<file path="src/rtl/lb_reg_bank_pkg.sv">
// rtl/lb_reg_bank_pkg.sv - address map and word width shared by the local-bus register bank
//
// Purpose : constants for the lb_reg_bank decoder and its testbench.
// Contents: WORD_W (data word width) and the register address constants.
//           Optional feature macro LB_TIMESTAMP_EN decides whether ADDR_TSTAMP
//           is decoded; the constant itself always exists.
package lb_regs_pkg;

   localparam int WORD_W = 32;

   localparam logic [7:0] ADDR_ID      = 8'h00;
   localparam logic [7:0] ADDR_SCRATCH = 8'h01;
   localparam logic [7:0] ADDR_PULSE   = 8'h02;
   localparam logic [7:0] ADDR_EVCNT   = 8'h03;
   localparam logic [7:0] ADDR_TRCNT   = 8'h04;
   localparam logic [7:0] ADDR_TSTAMP  = 8'h05;
   localparam logic [7:0] CTRL_BASE    = 8'h10;
   localparam logic [7:0] STAT_BASE    = 8'h20;

endpackage

</file>
<file path="src/rtl/lb_reg_bank_if.sv">
// rtl/lb_reg_bank_if.sv - local-bus signal bundle between the slow-control translator and the register bank
//
// Purpose : groups the local-bus address, data and strobes.
// Signals : lb_addr_i    8-bit register address
//           lb_wdata_i   32-bit write data
//           lb_write_n_i write strobe, active-low level
//           lb_read_i    read strobe, active-high level
//           lb_rdata_o   32-bit registered read data
// Modports: master (translator side), slave (register bank side).
// The _i/_o suffixes are named from the register bank's point of view.
interface lb_reg_bank_if;
   import lb_regs_pkg::*;

   logic [7:0]        lb_addr_i;
   logic [WORD_W-1:0] lb_wdata_i;
   logic              lb_write_n_i;
   logic              lb_read_i;
   logic [WORD_W-1:0] lb_rdata_o;

   modport master (
      output lb_addr_i,
      output lb_wdata_i,
      output lb_write_n_i,
      output lb_read_i,
      input  lb_rdata_o
   );

   modport slave (
      input  lb_addr_i,
      input  lb_wdata_i,
      input  lb_write_n_i,
      input  lb_read_i,
      output lb_rdata_o
   );

endinterface

</file>
<file path="src/rtl/lb_reg_bank_strobe_edge.sv">
// rtl/lb_reg_bank_strobe_edge.sv - turns level local-bus strobes into single-cycle commit/start pulses
//
// Purpose : module lb_strobe_edge. Registers both strobes and flags the cycle in
//           which each one becomes active.
// Ports   : clk       clock
//           reset     synchronous, active-high reset
//           write_n   write strobe level, active low
//           read      read strobe level, active high
//           wr_commit one-cycle pulse: write strobe has just gone low
//           rd_start  one-cycle pulse: read strobe has just gone high
module lb_strobe_edge (
   input  logic clk,
   input  logic reset,
   input  logic write_n,
   input  logic read,
   output logic wr_commit,
   output logic rd_start
);

   logic wr_n_q;
   logic rd_q;
   // High for the first cycle after reset releases. A write strobe that was
   // already low through reset is not a fresh edge, so it must not commit
   // even though wr_n_q comes out of reset as 1.
   logic rst_q;

   always_ff @(posedge clk) begin
      if (reset) begin
         wr_n_q <= 1'b1;
         rd_q   <= 1'b0;
         rst_q  <= 1'b1;
      end else begin
         wr_n_q <= write_n;
         rd_q   <= read;
         rst_q  <= 1'b0;
      end
   end

   assign wr_commit = wr_n_q & ~write_n & ~rst_q & ~reset;
   assign rd_start  = ~rd_q & read & ~reset;

endmodule

</file>
<file path="src/rtl/lb_reg_bank.sv">
// rtl/lb_reg_bank.sv - local-bus register bank: control, status, pulse and counter registers
//
// Purpose : responder on the 8-bit-address local bus. Commits one write per
//           write-strobe assertion and returns registered read data.
// Ports   : clk_100_i  system clock
//           reset_i    synchronous, active-high reset
//           lb         local bus (lb_reg_bank_if.slave)
//           ctrl_o     NUM_CTRL control registers, reg k at [32k+31:32k]
//           status_i   NUM_STAT status words, reg k at [32k+31:32k]
//           pulse_o    write data of a 0x02 commit, held for one cycle
//           event_i    event-counter increment
// Option  : LB_TIMESTAMP_EN adds a free-running cycle counter, snapshotted by
//           a read start at 0x05. Without it 0x05 is unmapped.
module lb_reg_bank
   import lb_regs_pkg::*;
#(
   parameter int          NUM_CTRL     = 4,
   parameter int          NUM_STAT     = 4,
   parameter logic [31:0] BLOCK_ID     = 32'h9000_0001,
   parameter logic [31:0] CTRL_RESET   = 32'h0000_0000,
   parameter logic [31:0] UNMAPPED_VAL = 32'h0000_0000
) (
   input  logic                       clk_100_i,
   input  logic                       reset_i,
   lb_reg_bank_if.slave               lb,
   output logic [NUM_CTRL*WORD_W-1:0] ctrl_o,
   input  logic [NUM_STAT*WORD_W-1:0] status_i,
   output logic [WORD_W-1:0]          pulse_o,
   input  logic                       event_i
);

   logic              wr_commit;
   logic              rd_start;
   logic [WORD_W-1:0] ctrl_q [NUM_CTRL];
   logic [WORD_W-1:0] stat_w [NUM_STAT];
   logic [WORD_W-1:0] scratch_q;
   logic [WORD_W-1:0] pulse_q;
   logic [WORD_W-1:0] evcnt_q;
   logic [15:0]       wr_cnt_q;
   logic [15:0]       rd_cnt_q;
   logic [WORD_W-1:0] rdata_q;
   logic [WORD_W-1:0] rd_val;
`ifdef LB_TIMESTAMP_EN
   logic [WORD_W-1:0] cycle_q;
   logic [WORD_W-1:0] tstamp_q;
`endif

   lb_strobe_edge u_strobe_edge (
      .clk       (clk_100_i),
      .reset     (reset_i),
      .write_n   (lb.lb_write_n_i),
      .read      (lb.lb_read_i),
      .wr_commit (wr_commit),
      .rd_start  (rd_start)
   );

   for (genvar g = 0; g < NUM_CTRL; g++) begin : g_ctrl_out
      assign ctrl_o[g*WORD_W +: WORD_W] = ctrl_q[g];
   end

   for (genvar g = 0; g < NUM_STAT; g++) begin : g_stat_in
      assign stat_w[g] = status_i[g*WORD_W +: WORD_W];
   end

   // Read decoder works on register outputs only, so a write committed in
   // the same cycle shows up on the following read cycle.
   always_comb begin
      rd_val = UNMAPPED_VAL;
      case (lb.lb_addr_i)
         ADDR_ID:      rd_val = BLOCK_ID;
         ADDR_SCRATCH: rd_val = scratch_q;
         ADDR_PULSE:   rd_val = '0;
         ADDR_EVCNT:   rd_val = evcnt_q;
         ADDR_TRCNT:   rd_val = {wr_cnt_q, rd_cnt_q};
`ifdef LB_TIMESTAMP_EN
         ADDR_TSTAMP:  rd_val = tstamp_q;
`endif
         default:      rd_val = UNMAPPED_VAL;
      endcase
      for (int k = 0; k < NUM_CTRL; k++) begin
         if (lb.lb_addr_i == 8'(int'(CTRL_BASE) + k)) rd_val = ctrl_q[k];
      end
      for (int k = 0; k < NUM_STAT; k++) begin
         if (lb.lb_addr_i == 8'(int'(STAT_BASE) + k)) rd_val = stat_w[k];
      end
   end

   always_ff @(posedge clk_100_i) begin
      if (reset_i) begin
         for (int k = 0; k < NUM_CTRL; k++) ctrl_q[k] <= CTRL_RESET;
         scratch_q <= '0;
         pulse_q   <= '0;
         rdata_q   <= '0;
         evcnt_q   <= '0;
         wr_cnt_q  <= '0;
         rd_cnt_q  <= '0;
      end else begin
         if (wr_commit) begin
            if (lb.lb_addr_i == ADDR_SCRATCH) scratch_q <= lb.lb_wdata_i;
            for (int k = 0; k < NUM_CTRL; k++) begin
               if (lb.lb_addr_i == 8'(int'(CTRL_BASE) + k)) ctrl_q[k] <= lb.lb_wdata_i;
            end
         end

         pulse_q <= (wr_commit && lb.lb_addr_i == ADDR_PULSE) ? lb.lb_wdata_i : '0;

         if (lb.lb_read_i) rdata_q <= rd_val;

         // Clear-on-read reloads with this cycle's event so it is not lost;
         // the old count has already been captured into rdata_q above.
         if (rd_start && lb.lb_addr_i == ADDR_EVCNT) begin
            evcnt_q <= {{(WORD_W-1){1'b0}}, event_i};
         end else if (event_i && evcnt_q != '1) begin
            evcnt_q <= evcnt_q + 32'd1;
         end

         if (wr_commit) wr_cnt_q <= wr_cnt_q + 16'd1;
         if (rd_start)  rd_cnt_q <= rd_cnt_q + 16'd1;
      end
   end

`ifdef LB_TIMESTAMP_EN
   always_ff @(posedge clk_100_i) begin
      if (reset_i) begin
         cycle_q  <= '0;
         tstamp_q <= '0;
      end else begin
         cycle_q <= cycle_q + 32'd1;
         if (rd_start && lb.lb_addr_i == ADDR_TSTAMP) tstamp_q <= cycle_q;
      end
   end
`endif

   assign lb.lb_rdata_o = rdata_q;
   assign pulse_o       = pulse_q;

endmodule

</file>
<file path="src/flat_wrapper.sv">
// flat-port wrapper written by rule: the top's interface ports become plain ports
module lb_reg_bank_flat import lb_regs_pkg::*;
#(
   parameter int          NUM_CTRL     = 4,
   parameter int          NUM_STAT     = 4,
   parameter logic [31:0] BLOCK_ID     = 32'h9000_0001,
   parameter logic [31:0] CTRL_RESET   = 32'h0000_0000,
   parameter logic [31:0] UNMAPPED_VAL = 32'h0000_0000
)
  (clk_100_i, reset_i, ctrl_o, status_i, pulse_o, event_i, lb_lb_addr_i, lb_lb_wdata_i, lb_lb_write_n_i, lb_lb_read_i, lb_lb_rdata_o);
  lb_reg_bank_if lb_i ();
  input  logic clk_100_i;
  input  logic reset_i;
  output logic [NUM_CTRL*WORD_W-1:0] ctrl_o;
  input  logic [NUM_STAT*WORD_W-1:0] status_i;
  output logic [WORD_W-1:0] pulse_o;
  input  logic event_i;
  input wire logic [$bits(lb_i.lb_addr_i)-1:0] lb_lb_addr_i;
  input wire logic [$bits(lb_i.lb_wdata_i)-1:0] lb_lb_wdata_i;
  input wire logic [$bits(lb_i.lb_write_n_i)-1:0] lb_lb_write_n_i;
  input wire logic [$bits(lb_i.lb_read_i)-1:0] lb_lb_read_i;
  output wire logic [$bits(lb_i.lb_rdata_o)-1:0] lb_lb_rdata_o;
  assign lb_i.lb_addr_i = lb_lb_addr_i;
  assign lb_i.lb_wdata_i = lb_lb_wdata_i;
  assign lb_i.lb_write_n_i = lb_lb_write_n_i;
  assign lb_i.lb_read_i = lb_lb_read_i;
  assign lb_lb_rdata_o = lb_i.lb_rdata_o;
  lb_reg_bank #(.NUM_CTRL(NUM_CTRL), .NUM_STAT(NUM_STAT), .BLOCK_ID(BLOCK_ID), .CTRL_RESET(CTRL_RESET), .UNMAPPED_VAL(UNMAPPED_VAL)) u_core (.clk_100_i(clk_100_i), .reset_i(reset_i), .lb(lb_i), .ctrl_o(ctrl_o), .status_i(status_i), .pulse_o(pulse_o), .event_i(event_i));
endmodule
</file>
<file path="config.mk">
export PLATFORM = asap7
export DESIGN_NAME = lb_reg_bank_flat
export DESIGN_NICKNAME = d
export VERILOG_FILES = /design/src/rtl/lb_reg_bank_pkg.sv /design/src/rtl/lb_reg_bank_if.sv /design/src/rtl/lb_reg_bank_strobe_edge.sv /design/src/rtl/lb_reg_bank.sv /design/src/flat_wrapper.sv
export SDC_FILE = /design/constraint.sdc
export NUM_CORES = 1
export LEC_CHECK = 0
export BUFFER_PORTS_ARGS = -buffer_cell BUFx4_ASAP7_75t_R
export CORE_AREA = 2 2 21.4 21.6
export CORNER = BC
export DETAILED_ROUTE_END_ITERATION = 8
export DIE_AREA = 0 0 23.4 23.6
export HOLD_SLACK_MARGIN = 3.0
export PLACE_DENSITY = 0.81
export SYNTH_ARGS = -nofsm -noshare
export SYNTH_HDL_FRONTEND = slang
export SYNTH_SLANG_ARGS = --single-unit
export TNS_END_PERCENT = 1
</file>
<file path="constraint.sdc">
# times in ps, capacitances in fF
create_clock -name clk_100_i -period 380 [get_ports clk_100_i]
set_clock_uncertainty 15 [all_clocks]
set_input_delay 114 -clock clk_100_i [delete_from_list [all_inputs] [get_ports clk_100_i]]
set_output_delay 114 -clock clk_100_i [all_outputs]
set_load 0.5 [all_outputs]
</file>
==> run metrics, run 1 <==
Power Dens Cells=9332 nW/um^2; Mapped Area=203.9 um^2; cts-stage hold buffer count=0; launching instance or port of the critical path=reset_i; R2R Path Start=u_core.evcnt_q[0]$_SDFFE_PP0P_; DRC violations left=0; R2R Path End=u_core.evcnt_q[31]$_SDFFE_PP0P_; final critical-path share of the clock period=86.19%; starting DRC count in detailed routing=549; fin nets=2026; NetSw=0.5210 mW; number of clock sinks=291; clock slew seen by the registers of the worst setup and hold paths=11 ps; arrival time worst endpoint=380 ps; Worst Setup Slack, final=52.48 ps; post-synthesis to final-layout area growth=22.41%; utilization after layout=66.41%; CTS Buf Count=35; amount of wire on M4 after detailed routing=1341 um; endpoint of the worst setup timing path=u_core.rd_cnt_q[14]$_SDFFE_PP0P_; Switching Fraction=22.37%; Overall Power=2.329 mW; Synth Flop Type=DFFHQNx1_ASAP7_75t_R; net count after synthesis=1702; relative contribution of combinational cells to total power=7.9%; Fin. Hold Viols=0; Chip Width=23.40 um; achievable clock frequency=3.053 GHz; post-place setup slack=26.76 ps; share of power burned in the clock network=41.7%; global-route wire length before repair=9866 um; slew at the pin closest to its max-slew limit=313.7 ps; Max FO, Critical Path=169; number of levels the H-tree was split into=2; endpoints failing setup=0; cell count of the worst reg-to-reg path=6; HPWL after detailed placement=5246 um; Netlist cell types=36; overall track demand over capacity in global routing=14.42%; gate count after technology mapping=1529; routed length per placed instance=3.485 um; leakage=169.2 nW; number of warnings issued by yosys=1; last weighted congestion value of the routability-driven placer=0.6280; path class of the lowest-slack min-delay path=reg2reg; flop-to-flop setup slack=92 ps; # Max-Cap Violations=0; routed length on M2=2115 um; internal power consumption=1.808 mW; vias after detailed routing=18153; largest net degree at the start of global routing=170; clock latency at the later pin of the worst-skew pair=73 ps; average instance area after synthesis=0.1333 um^2; post-route minimum period=327.5 ps; endpoint kind of the worst setup timing path=flip-flop; Cell Rows=72; IR Drop Worst-Case VDD=3.398 mV; CP startpoint kind=input port; sequential group share of total power=50.4%; fraction of the yosys area taken by sequential cells=41.62%; cell chosen for the clock root=BUFx4_ASAP7_75t_R; outcome=complete, no violations; Core Area=375.8 um^2; gr ovfl total=0; clock tree from TritonCTS=built; post-synthesis async set-or-reset flop share=0%; post-detailed-route via-to-cell ratio=8.991; initial standard-cell utilization of the core=54.25%; detailed-router iteration count before antenna repair=4; setup TNS=0 ps; Synth Register Bits=291; detailed-routed wire length on M3=3072 um; worst slew slack as a fraction of its limit=1.972%; maximum buffer depth of the clock tree=3; final count of pins violating max slew=0; Total Routed Length=7037 um; post-CTS repair timing setup buffer count=0; count of antenna diodes in the layout=0; hold slack final=27.28 ps; unrepaired setup endpoints after global routing=no; vias in the first global route=15582; required time of the worst setup path=432 ps; number of routed nets with antenna violations=0; vertical die dimension=23.60 um; fraction of final layout cells sized beyond drive strength 1=44.48%; die area=552.2 um^2; WS Path Type=in2reg; port bufs=364; count of boundary I/O pins=365; CTS resizes=0
-- routing by layer --
layer | vias up | part of all wire [%] | track usage, %
M1 | 6216 | - | -
M2 | 9425 | 30 | 30.58
M3 | 2107 | 44 | 26.45
M4 | 401 | 19 | 8.169
M5 | 2 | 7.2 | 5.963
M6 | 2 | 0 | 0
M7 | - | 0 | 0
-- worst min path at each step --
stage | slack, ps | startpoint | depth (start not counted) | end
floorplan | 22 | u_core.evcnt_q[24]$_SDFFE_PP0P_ | 1 | u_core.evcnt_q[24]$_SDFFE_PP0P_
global placement | 26 | u_core.lb.lb_rdata_o[28]$_SDFFE_PP0P_ | 1 | u_core.lb.lb_rdata_o[28]$_SDFFE_PP0P_
detailed placement | 26 | u_core.lb.lb_rdata_o[30]$_SDFFE_PP0P_ | 1 | u_core.lb.lb_rdata_o[30]$_SDFFE_PP0P_
CTS | 27 | u_core.lb.lb_rdata_o[30]$_SDFFE_PP0P_ | 1 | u_core.lb.lb_rdata_o[30]$_SDFFE_PP0P_
global route | 28 | u_core.lb.lb_rdata_o[30]$_SDFFE_PP0P_ | 1 | u_core.lb.lb_rdata_o[30]$_SDFFE_PP0P_
finish | 27 | u_core.lb.lb_rdata_o[30]$_SDFFE_PP0P_ | 1 | u_core.lb.lb_rdata_o[30]$_SDFFE_PP0P_
-- through the flow --
| stage | instances | area (um^2) |
|---|---|---|
| after global routing | 2019 | 249.6 |
| final | 2019 | 249.6 |
| after floorplan | 1529 | 203.9 |
| after detailed placement | 1960 | 241.1 |
| after CTS | 2019 | 249.6 |
| after global placement | 1960 | 241.1 |
-- cell usage in the layout, fill, tap and decap left out, types with 9 or more instances in the layout --
cell,Yosys,routed
AOI221x1_ASAP7_75t_R,28,28
AND3x1_ASAP7_75t_R,53,53
BUFx8_ASAP7_75t_R,0,31
OA211x2_ASAP7_75t_R,45,45
INVx1_ASAP7_75t_R,240,238
BUFx6f_ASAP7_75t_R,1,10
AO21x1_ASAP7_75t_R,14,14
OA21x2_ASAP7_75t_R,152,152
AOI22x1_ASAP7_75t_R,21,21
XOR2x2_ASAP7_75t_R,14,14
OR4x1_ASAP7_75t_R,28,28
AO221x1_ASAP7_75t_R,28,28
OR5x1_ASAP7_75t_R,10,10
DFFHQNx1_ASAP7_75t_R,291,291
AND2x2_ASAP7_75t_R,57,57
NOR2x1_ASAP7_75t_R,26,25
NAND2x1_ASAP7_75t_R,68,68
OA222x2_ASAP7_75t_R,24,24
AND4x1_ASAP7_75t_R,9,9
BUFx4_ASAP7_75t_R,0,369
OR2x2_ASAP7_75t_R,20,20
BUFx3_ASAP7_75t_R,1,48
OA22x2_ASAP7_75t_R,28,28
AOI211x1_ASAP7_75t_R,9,9
OAI22x1_ASAP7_75t_R,20,20
AO32x1_ASAP7_75t_R,143,143
BUFx2_ASAP7_75t_R,133,14
OAI21x1_ASAP7_75t_R,15,15
OR3x1_ASAP7_75t_R,30,30
-- critical path: stages --
cell and delay (ps):
BUFx4_ASAP7_75t_R 18, BUFx3_ASAP7_75t_R 27, INVx3_ASAP7_75t_R 11, BUFx6f_ASAP7_75t_R 20, OA211x2_ASAP7_75t_R 90
-- power by group through the flow --
stage | clock network (mW) | registers (mW) | logic (mW)
6_report | 0.970 | 1.17 | 0.184
2_1_floorplan | 0 | 1.21 | 0.0797
3_3_place_gp | 0 | 1.21 | 0.180
3_5_place_dp | 0 | 1.21 | 0.181
4_1_cts | 0.965 | 1.17 | 0.182
5_1_grt | 1.00 | 1.17 | 0.189
-- registers in the layout (all words and copies together) (netlist names) --
register / cells
u_core.u_strobe_edge.rst_q: 1
u_core.evcnt_q: 32
u_core.u_strobe_edge.rd_q: 1
u_core.ctrl_q: 128
u_core.scratch_q: 32
u_core.pulse_o: 32
u_core.wr_cnt_q: 16
u_core.lb.lb_rdata_o: 32
u_core.rd_cnt_q: 16
u_core.u_strobe_edge.wr_n_q: 1
-- cell usage after synthesis, types with 2 or more instances --
cell type / n / area share, %
AOI21x1_ASAP7_75t_R: 5 / 0.29
AOI211x1_ASAP7_75t_R: 9 / 0.77
AO221x1_ASAP7_75t_R: 28 / 2.0
AO22x1_ASAP7_75t_R: 2 / 0.13
OR4x1_ASAP7_75t_R: 28 / 1.4
OA222x2_ASAP7_75t_R: 24 / 2.1
XNOR2x2_ASAP7_75t_R: 5 / 0.39
AO222x2_ASAP7_75t_R: 3 / 0.26
AO32x1_ASAP7_75t_R: 143 / 8.2
AND4x1_ASAP7_75t_R: 9 / 0.45
XOR2x2_ASAP7_75t_R: 14 / 1.1
OR5x1_ASAP7_75t_R: 10 / 0.57
AND2x2_ASAP7_75t_R: 57 / 2.4
OA21x2_ASAP7_75t_R: 152 / 7.6
NAND2x1_ASAP7_75t_R: 68 / 2.9
OR2x2_ASAP7_75t_R: 20 / 0.86
DFFHQNx1_ASAP7_75t_R: 291 / 42
BUFx2_ASAP7_75t_R: 133 / 4.8
AOI22x1_ASAP7_75t_R: 21 / 1.5
NOR2x1_ASAP7_75t_R: 26 / 1.1
INVx1_ASAP7_75t_R: 240 / 5.1
OA211x2_ASAP7_75t_R: 45 / 2.6
OAI22x1_ASAP7_75t_R: 20 / 1.4
AO21x1_ASAP7_75t_R: 14 / 0.60
AND3x1_ASAP7_75t_R: 53 / 2.3
OA22x2_ASAP7_75t_R: 28 / 2.0
OR3x1_ASAP7_75t_R: 30 / 1.3
OAI21x1_ASAP7_75t_R: 15 / 0.86
NOR3x1_ASAP7_75t_R: 2 / 0.16
AOI221x1_ASAP7_75t_R: 28 / 2.8
-- area by class of cell --
class	instances	area, um^2
tap	144	4.199
fill	1956	126.2
inverter	240	10.54
multi-input combinational	863	98.65
timing repair buffer	422	42.81
clock buffer	58	8.442
clock inverter	1	0.07290
sequential	291	84.86
-- logic make-up (layout without fill, tap and decap cells) --
logic type	after synthesis	in the layout	synth area share (%)
xor+xnor	19	19	1.495
buf+inv	375	721	10.02
simple gates	306	306	13.69
flops	291	291	41.62
compound gates	538	538	33.18
Power figures use the tool's default switching activity.
==> inputs of run 2 (changes only) <==
--- a/config.mk
+++ b/config.mk
@@ -5,7 +5,7 @@
 export SDC_FILE = /design/constraint.sdc
 export NUM_CORES = 1
 export LEC_CHECK = 0
-export BUFFER_PORTS_ARGS = -buffer_cell BUFx4_ASAP7_75t_R
+export BUFFER_PORTS_ARGS = -buffer_cell BUFx2_ASAP7_75t_R
 export CORE_AREA = 2 2 21.4 21.6
 export CORNER = BC
 export DETAILED_ROUTE_END_ITERATION = 8
==> run metrics, run 2 (same netlist as run 1, synthesis figures left out) <==
count of boundary I/O pins=365; IR Drop Worst-Case VDD=3.263 mV; cell chosen for the clock root=BUFx4_ASAP7_75t_R; amount of wire on M4 after detailed routing=1437 um; commonest cells after routing, fill and taps aside=BUFx2_ASAP7_75t_R, DFFHQNx1_ASAP7_75t_R, INVx1_ASAP7_75t_R; final critical-path share of the clock period=95.93%; Cell Rows=72; leading cell type in the layout, fill and taps excluded=BUFx2_ASAP7_75t_R; last weighted congestion value of the routability-driven placer=0.6232; port bufs=364; HPWL after detailed placement=5162 um; DRC violations left=0; Chip Width=23.40 um; Max FO, Critical Path=200; die area=552.2 um^2; arrival time worst endpoint=414 ps; clock slew seen by the registers of the worst setup and hold paths=12 ps; gr ovfl total=0; CP startpoint kind=input port; Power Dens Cells=9557 nW/um^2; leakage=156.1 nW; worst slew slack as a fraction of its limit=-19.54%; maximum buffer depth of the clock tree=3; Fin. Hold Viols=0; Core Area=375.8 um^2; fin nets=2020; register ranked first by flip-flop count=u_core.ctrl_q; vias in the first global route=15575; number of levels the H-tree was split into=2; post-CTS repair timing setup buffer count=0; Hold Path Origin=u_core.lb.lb_rdata_o[7]$_SDFFE_PP0P_; routed length on M2=2019 um; cts-stage hold buffer count=0; outcome=finished with violations; WS Path Type=in2reg; required time of the worst setup path=430 ps; setup TNS=0 ps; launching instance or port of the critical path=reset_i; slew at the pin closest to its max-slew limit=382.5 ps; endpoint kind of the worst setup timing path=flip-flop; largest net degree at the start of global routing=201; path class of the lowest-slack min-delay path=reg2reg; failing checks=slew limit; CTS resizes=0; vias after detailed routing=18049; fraction of final layout cells sized beyond drive strength 1=44.30%; final count of pins violating max slew=78; detailed-router iteration count before antenna repair=5; initial standard-cell utilization of the core=54.25%; CTS Buf Count=35; count of antenna diodes in the layout=0; overall track demand over capacity in global routing=14.17%; number of routed nets with antenna violations=0; endpoints failing setup=0; global-route wire length before repair=9725 um; post-synthesis to final-layout area growth=17.02%; clock tree from TritonCTS=built; post-route minimum period=364.5 ps; vertical die dimension=23.60 um; detailed-routed wire length on M3=2994 um; unrepaired setup endpoints after global routing=no; clock latency at the later pin of the worst-skew pair=72 ps; number of clock sinks=291; hold slack final=26.85 ps; post-detailed-route via-to-cell ratio=8.966; # Max-Cap Violations=0; Total Routed Length=6922 um; number of filler instances in the final layout=1918; starting DRC count in detailed routing=633; achievable clock frequency=2.743 GHz; routed length per placed instance=3.439 um; R2R Path Start=u_core.evcnt_q[0]$_SDFFE_PP0P_; Largest register FFs=128; flop-to-flop setup slack=91 ps
-- run 2: final timing paths --
check / endpoint / cells past startpoint
min: u_core.lb.lb_rdata_o[7]$_SDFFE_PP0P_ / 1
max reg2reg: u_core.evcnt_q[14]$_SDFFE_PP0P_ / 6
min reg2reg: u_core.lb.lb_rdata_o[7]$_SDFFE_PP0P_ / 1
max: u_core.scratch_q[14]$_SDFFE_PP0P_ / 5
-- run 2: layout make-up --
type / count / area (um^2) / share of cell area (%)
Clock buffer: 58 / 8.223 / 3.447
Clock inverter: 1 / 0.3208 / 0.1344
Inverter: 240 / 10.54 / 4.418
Multi-Input combinational cell: 863 / 98.65 / 41.35
Sequential cell: 291 / 84.86 / 35.57
Tap cell: 144 / 4.199 / 1.760
Timing Repair Buffer: 416 / 31.78 / 13.32
-- run 2: critical path, stage by stage --
cell and delay [ps]:
BUFx2_ASAP7_75t_R 14, BUFx3_ASAP7_75t_R 26, INVx3_ASAP7_75t_R 9, BUFx6f_ASAP7_75t_R 31
OA211x2_ASAP7_75t_R 101
-- run 2: power by group --
| part | internal [mW] | switching, mW |
|---|---|---|
| Combinational | 0.0651 | 0.0899 |
| Clock | 0.528 | 0.423 |
| Sequential | 1.17 | 0.00772 |
| Total | 1.76 | 0.521 |
-- run 2: metrics by stage --
step | power [mW] | instances | util, % | area, um^2 | setup WS, ps
6_report | 2.280 | 2013 | 63.48 | 238.6 | 15.45
5_1_grt | 2.318 | 2013 | 63.48 | 238.6 | 50.07
4_1_cts | 2.271 | 2013 | 63.48 | 238.6 | 98.37
3_5_place_dp | 1.362 | 1954 | 61.21 | 230.0 | 28.10
3_3_place_gp | 1.361 | 1954 | 61.21 | 230.0 | 34.35
2_1_floorplan | 1.288 | 1529 | - | 203.9 | 37.83
-- run 2: per-layer routing --
layer	up-vias	part of all wire [%]	global-route usage, %
M1	6204	-	-
M2	9103	29	30.61
M4	403	21	7.872
M7	-	0	0
M6	0	0.13	0
M5	8	6.7	5.310
M3	2331	43	26.03
==> inputs of run 3 (changes only) <==
==> constraint.sdc (replaced) <==
# times in ps, capacitances in fF
create_clock -name clk_100_i -period 340 [get_ports clk_100_i]
set_clock_uncertainty 15 [all_clocks]
set_input_delay 102 -clock clk_100_i [delete_from_list [all_inputs] [get_ports clk_100_i]]
set_output_delay 102 -clock clk_100_i [all_outputs]
set_load 0.5 [all_outputs]
==> run metrics, run 3 (same netlist as run 1, synthesis figures left out) <==
outcome=complete, no violations; Max FO, Critical Path=151; number of filler instances in the final layout=1964; CP startpoint kind=input port; sequential group share of total power=50.6%; required time of the worst setup path=394 ps; fraction of final layout cells sized beyond drive strength 1=44.89%; clock latency at the later pin of the worst-skew pair=75 ps; worst slew slack as a fraction of its limit=23.26%; maximum buffer depth of the clock tree=3; DRC violations left=0; largest net degree at the start of global routing=201; flop-to-flop setup slack=50 ps; clock tree from TritonCTS=built; starting DRC count in detailed routing=479; post-synthesis to final-layout area growth=18.39%; Cell Rows=72; path class of the lowest-slack min-delay path=reg2reg; CTS Buf Count=34; final critical-path share of the clock period=91.03%; clock slew seen by the registers of the worst setup and hold paths=12 ps; post-place setup slack=14.23 ps; arrival time worst endpoint=364 ps; post-CTS repair timing setup buffer count=0; fin nets=2039; Fin. Hold Viols=0; vertical die dimension=23.60 um; IR Drop Worst-Case VDD=3.619 mV; Cell Chain, Critical Path=BUFx2, BUFx3, INVx3, BUFx24, BUFx16f, OA211x2; last weighted congestion value of the routability-driven placer=0.6395; HPWL after detailed placement=5228 um; commonest cells after routing, fill and taps aside=BUFx2_ASAP7_75t_R, DFFHQNx1_ASAP7_75t_R, INVx1_ASAP7_75t_R; share of power burned in the clock network=42.5%; post-route minimum period=309.5 ps; kind of cell adding the most delay to the critical path=buffers and inverters; global-route wire length before repair=9789 um; vias after detailed routing=17935; vias in the first global route=15537; CTS resizes=0; Worst Setup Slack, final=30.48 ps; post-detailed-route via-to-cell ratio=8.822; achievable clock frequency=3.231 GHz; relative contribution of combinational cells to total power=6.9%; cell with the biggest individual delay on the critical path=OA211x2_ASAP7_75t_R; number of routed nets with antenna violations=0; endpoint kind of the worst setup timing path=flip-flop; Chip Width=23.40 um; gr ovfl total=0; count of antenna diodes in the layout=0; count of boundary I/O pins=365; maximum cell stage delay along the critical path=80 ps; Power Dens Cells=10740 nW/um^2; detailed-router iteration count before antenna repair=4; # Max-Cap Violations=0; Post-DP Area=232.4 um^2; overall track demand over capacity in global routing=14.32%; WS Path Type=in2reg; setup TNS=0 ps; Finished Cell Area=241.4 um^2; internal power consumption=2.000 mW; port bufs=364; number of buffer and inverter instances along the worst setup path=5; Core Area=375.8 um^2; non-filler cells in the finished layout=2033; cell chosen for the clock root=BUFx4_ASAP7_75t_R; number of levels the H-tree was split into=2; die area=552.2 um^2; leading cell type in the layout, fill and taps excluded=BUFx2_ASAP7_75t_R; unrepaired setup endpoints after global routing=no; Switching Fraction=22.86%; routed length per placed instance=3.421 um; register ranked first by flip-flop count=u_core.ctrl_q; initial standard-cell utilization of the core=54.25%; final count of pins violating max slew=0; NetSw=0.5927 mW; number of clock sinks=291; endpoints failing setup=0; Placed Cells incl. Taps=1973; slew at the pin closest to its max-slew limit=245.6 ps; Total Routed Length=6955 um; leakage=159.9 nW; cts-stage hold buffer count=0; Largest register FFs=128
## run 3: cell count changes in the layout (fill, tap and decap cells not counted), sizes merged
| cell | change |
|---|---|
| CKINVDC | -1 |
| INV | +2 |
| BUF | +19 |
## run 3: final cells by class
| cell class | instances | area [um^2] | area share (%) |
|---|---|---|---|
| flip-flops and latches | 291 | 84.86 | 35.16 |
| repair buffers | 436 | 34.47 | 14.28 |
| clock inverters | 2 | 0.1458 | 0.06041 |
| well taps | 144 | 4.199 | 1.740 |
| inverters | 240 | 10.54 | 4.368 |
| clock buffers | 57 | 8.500 | 3.522 |
| multi-input cells | 863 | 98.65 | 40.87 |
## run 3: final timing paths
kind / startpoint / endpoint / cells after the start
worst max-delay path: reset_i / u_core.scratch_q[25]$_SDFFE_PP0P_ / 6
worst min-delay path: u_core.lb.lb_rdata_o[15]$_SDFFE_PP0P_ / u_core.lb.lb_rdata_o[15]$_SDFFE_PP0P_ / 1
worst max register to register: u_core.evcnt_q[0]$_SDFFE_PP0P_ / u_core.evcnt_q[14]$_SDFFE_PP0P_ / 6
worst min register to register: u_core.lb.lb_rdata_o[15]$_SDFFE_PP0P_ / u_core.lb.lb_rdata_o[15]$_SDFFE_PP0P_ / 1
## run 3: worst register-to-register path, stage by stage (launching register included)
cell and delay [ps]:
DFFHQNx1_ASAP7_75t_R 56, OR4x1_ASAP7_75t_R 46, OR3x1_ASAP7_75t_R 38, NOR2x1_ASAP7_75t_R 27, AOI211x1_ASAP7_75t_R 44, NAND3x1_ASAP7_75t_R 34, AND3x1_ASAP7_75t_R 22
## run 3: power by group through the flow
stage	logic [mW]	clock network, mW	registers, mW
6_report	0.178	1.10	1.31
5_1_grt	0.183	1.14	1.31
4_1_cts	0.174	1.09	1.31
3_5_place_dp	0.173	0	1.35
3_3_place_gp	0.172	0	1.35
2_1_floorplan	0.0891	0	1.35
## run 3: per-layer routing
layer	routed length, um	GRT usage (%)
M2	2069	30.71
M3	3001	25.97
M4	1365	7.982
M5	513	6.049
M6	5	0
M7	0	0
## run 3: through the flow
| stage | utilization, % | power, mW | hold WS [ps] |
|---|---|---|---|
| 2_1_floorplan | - | 1.440 | 22.26 |
| 3_3_place_gp | 61.84 | 1.525 | 25.87 |
| 3_5_place_dp | 61.84 | 1.525 | 25.64 |
| 4_1_cts | 64.14 | 2.581 | 26.97 |
| 5_1_grt | 64.22 | 2.634 | 25.58 |
| 6_report | 64.22 | 2.593 | 26.75 |
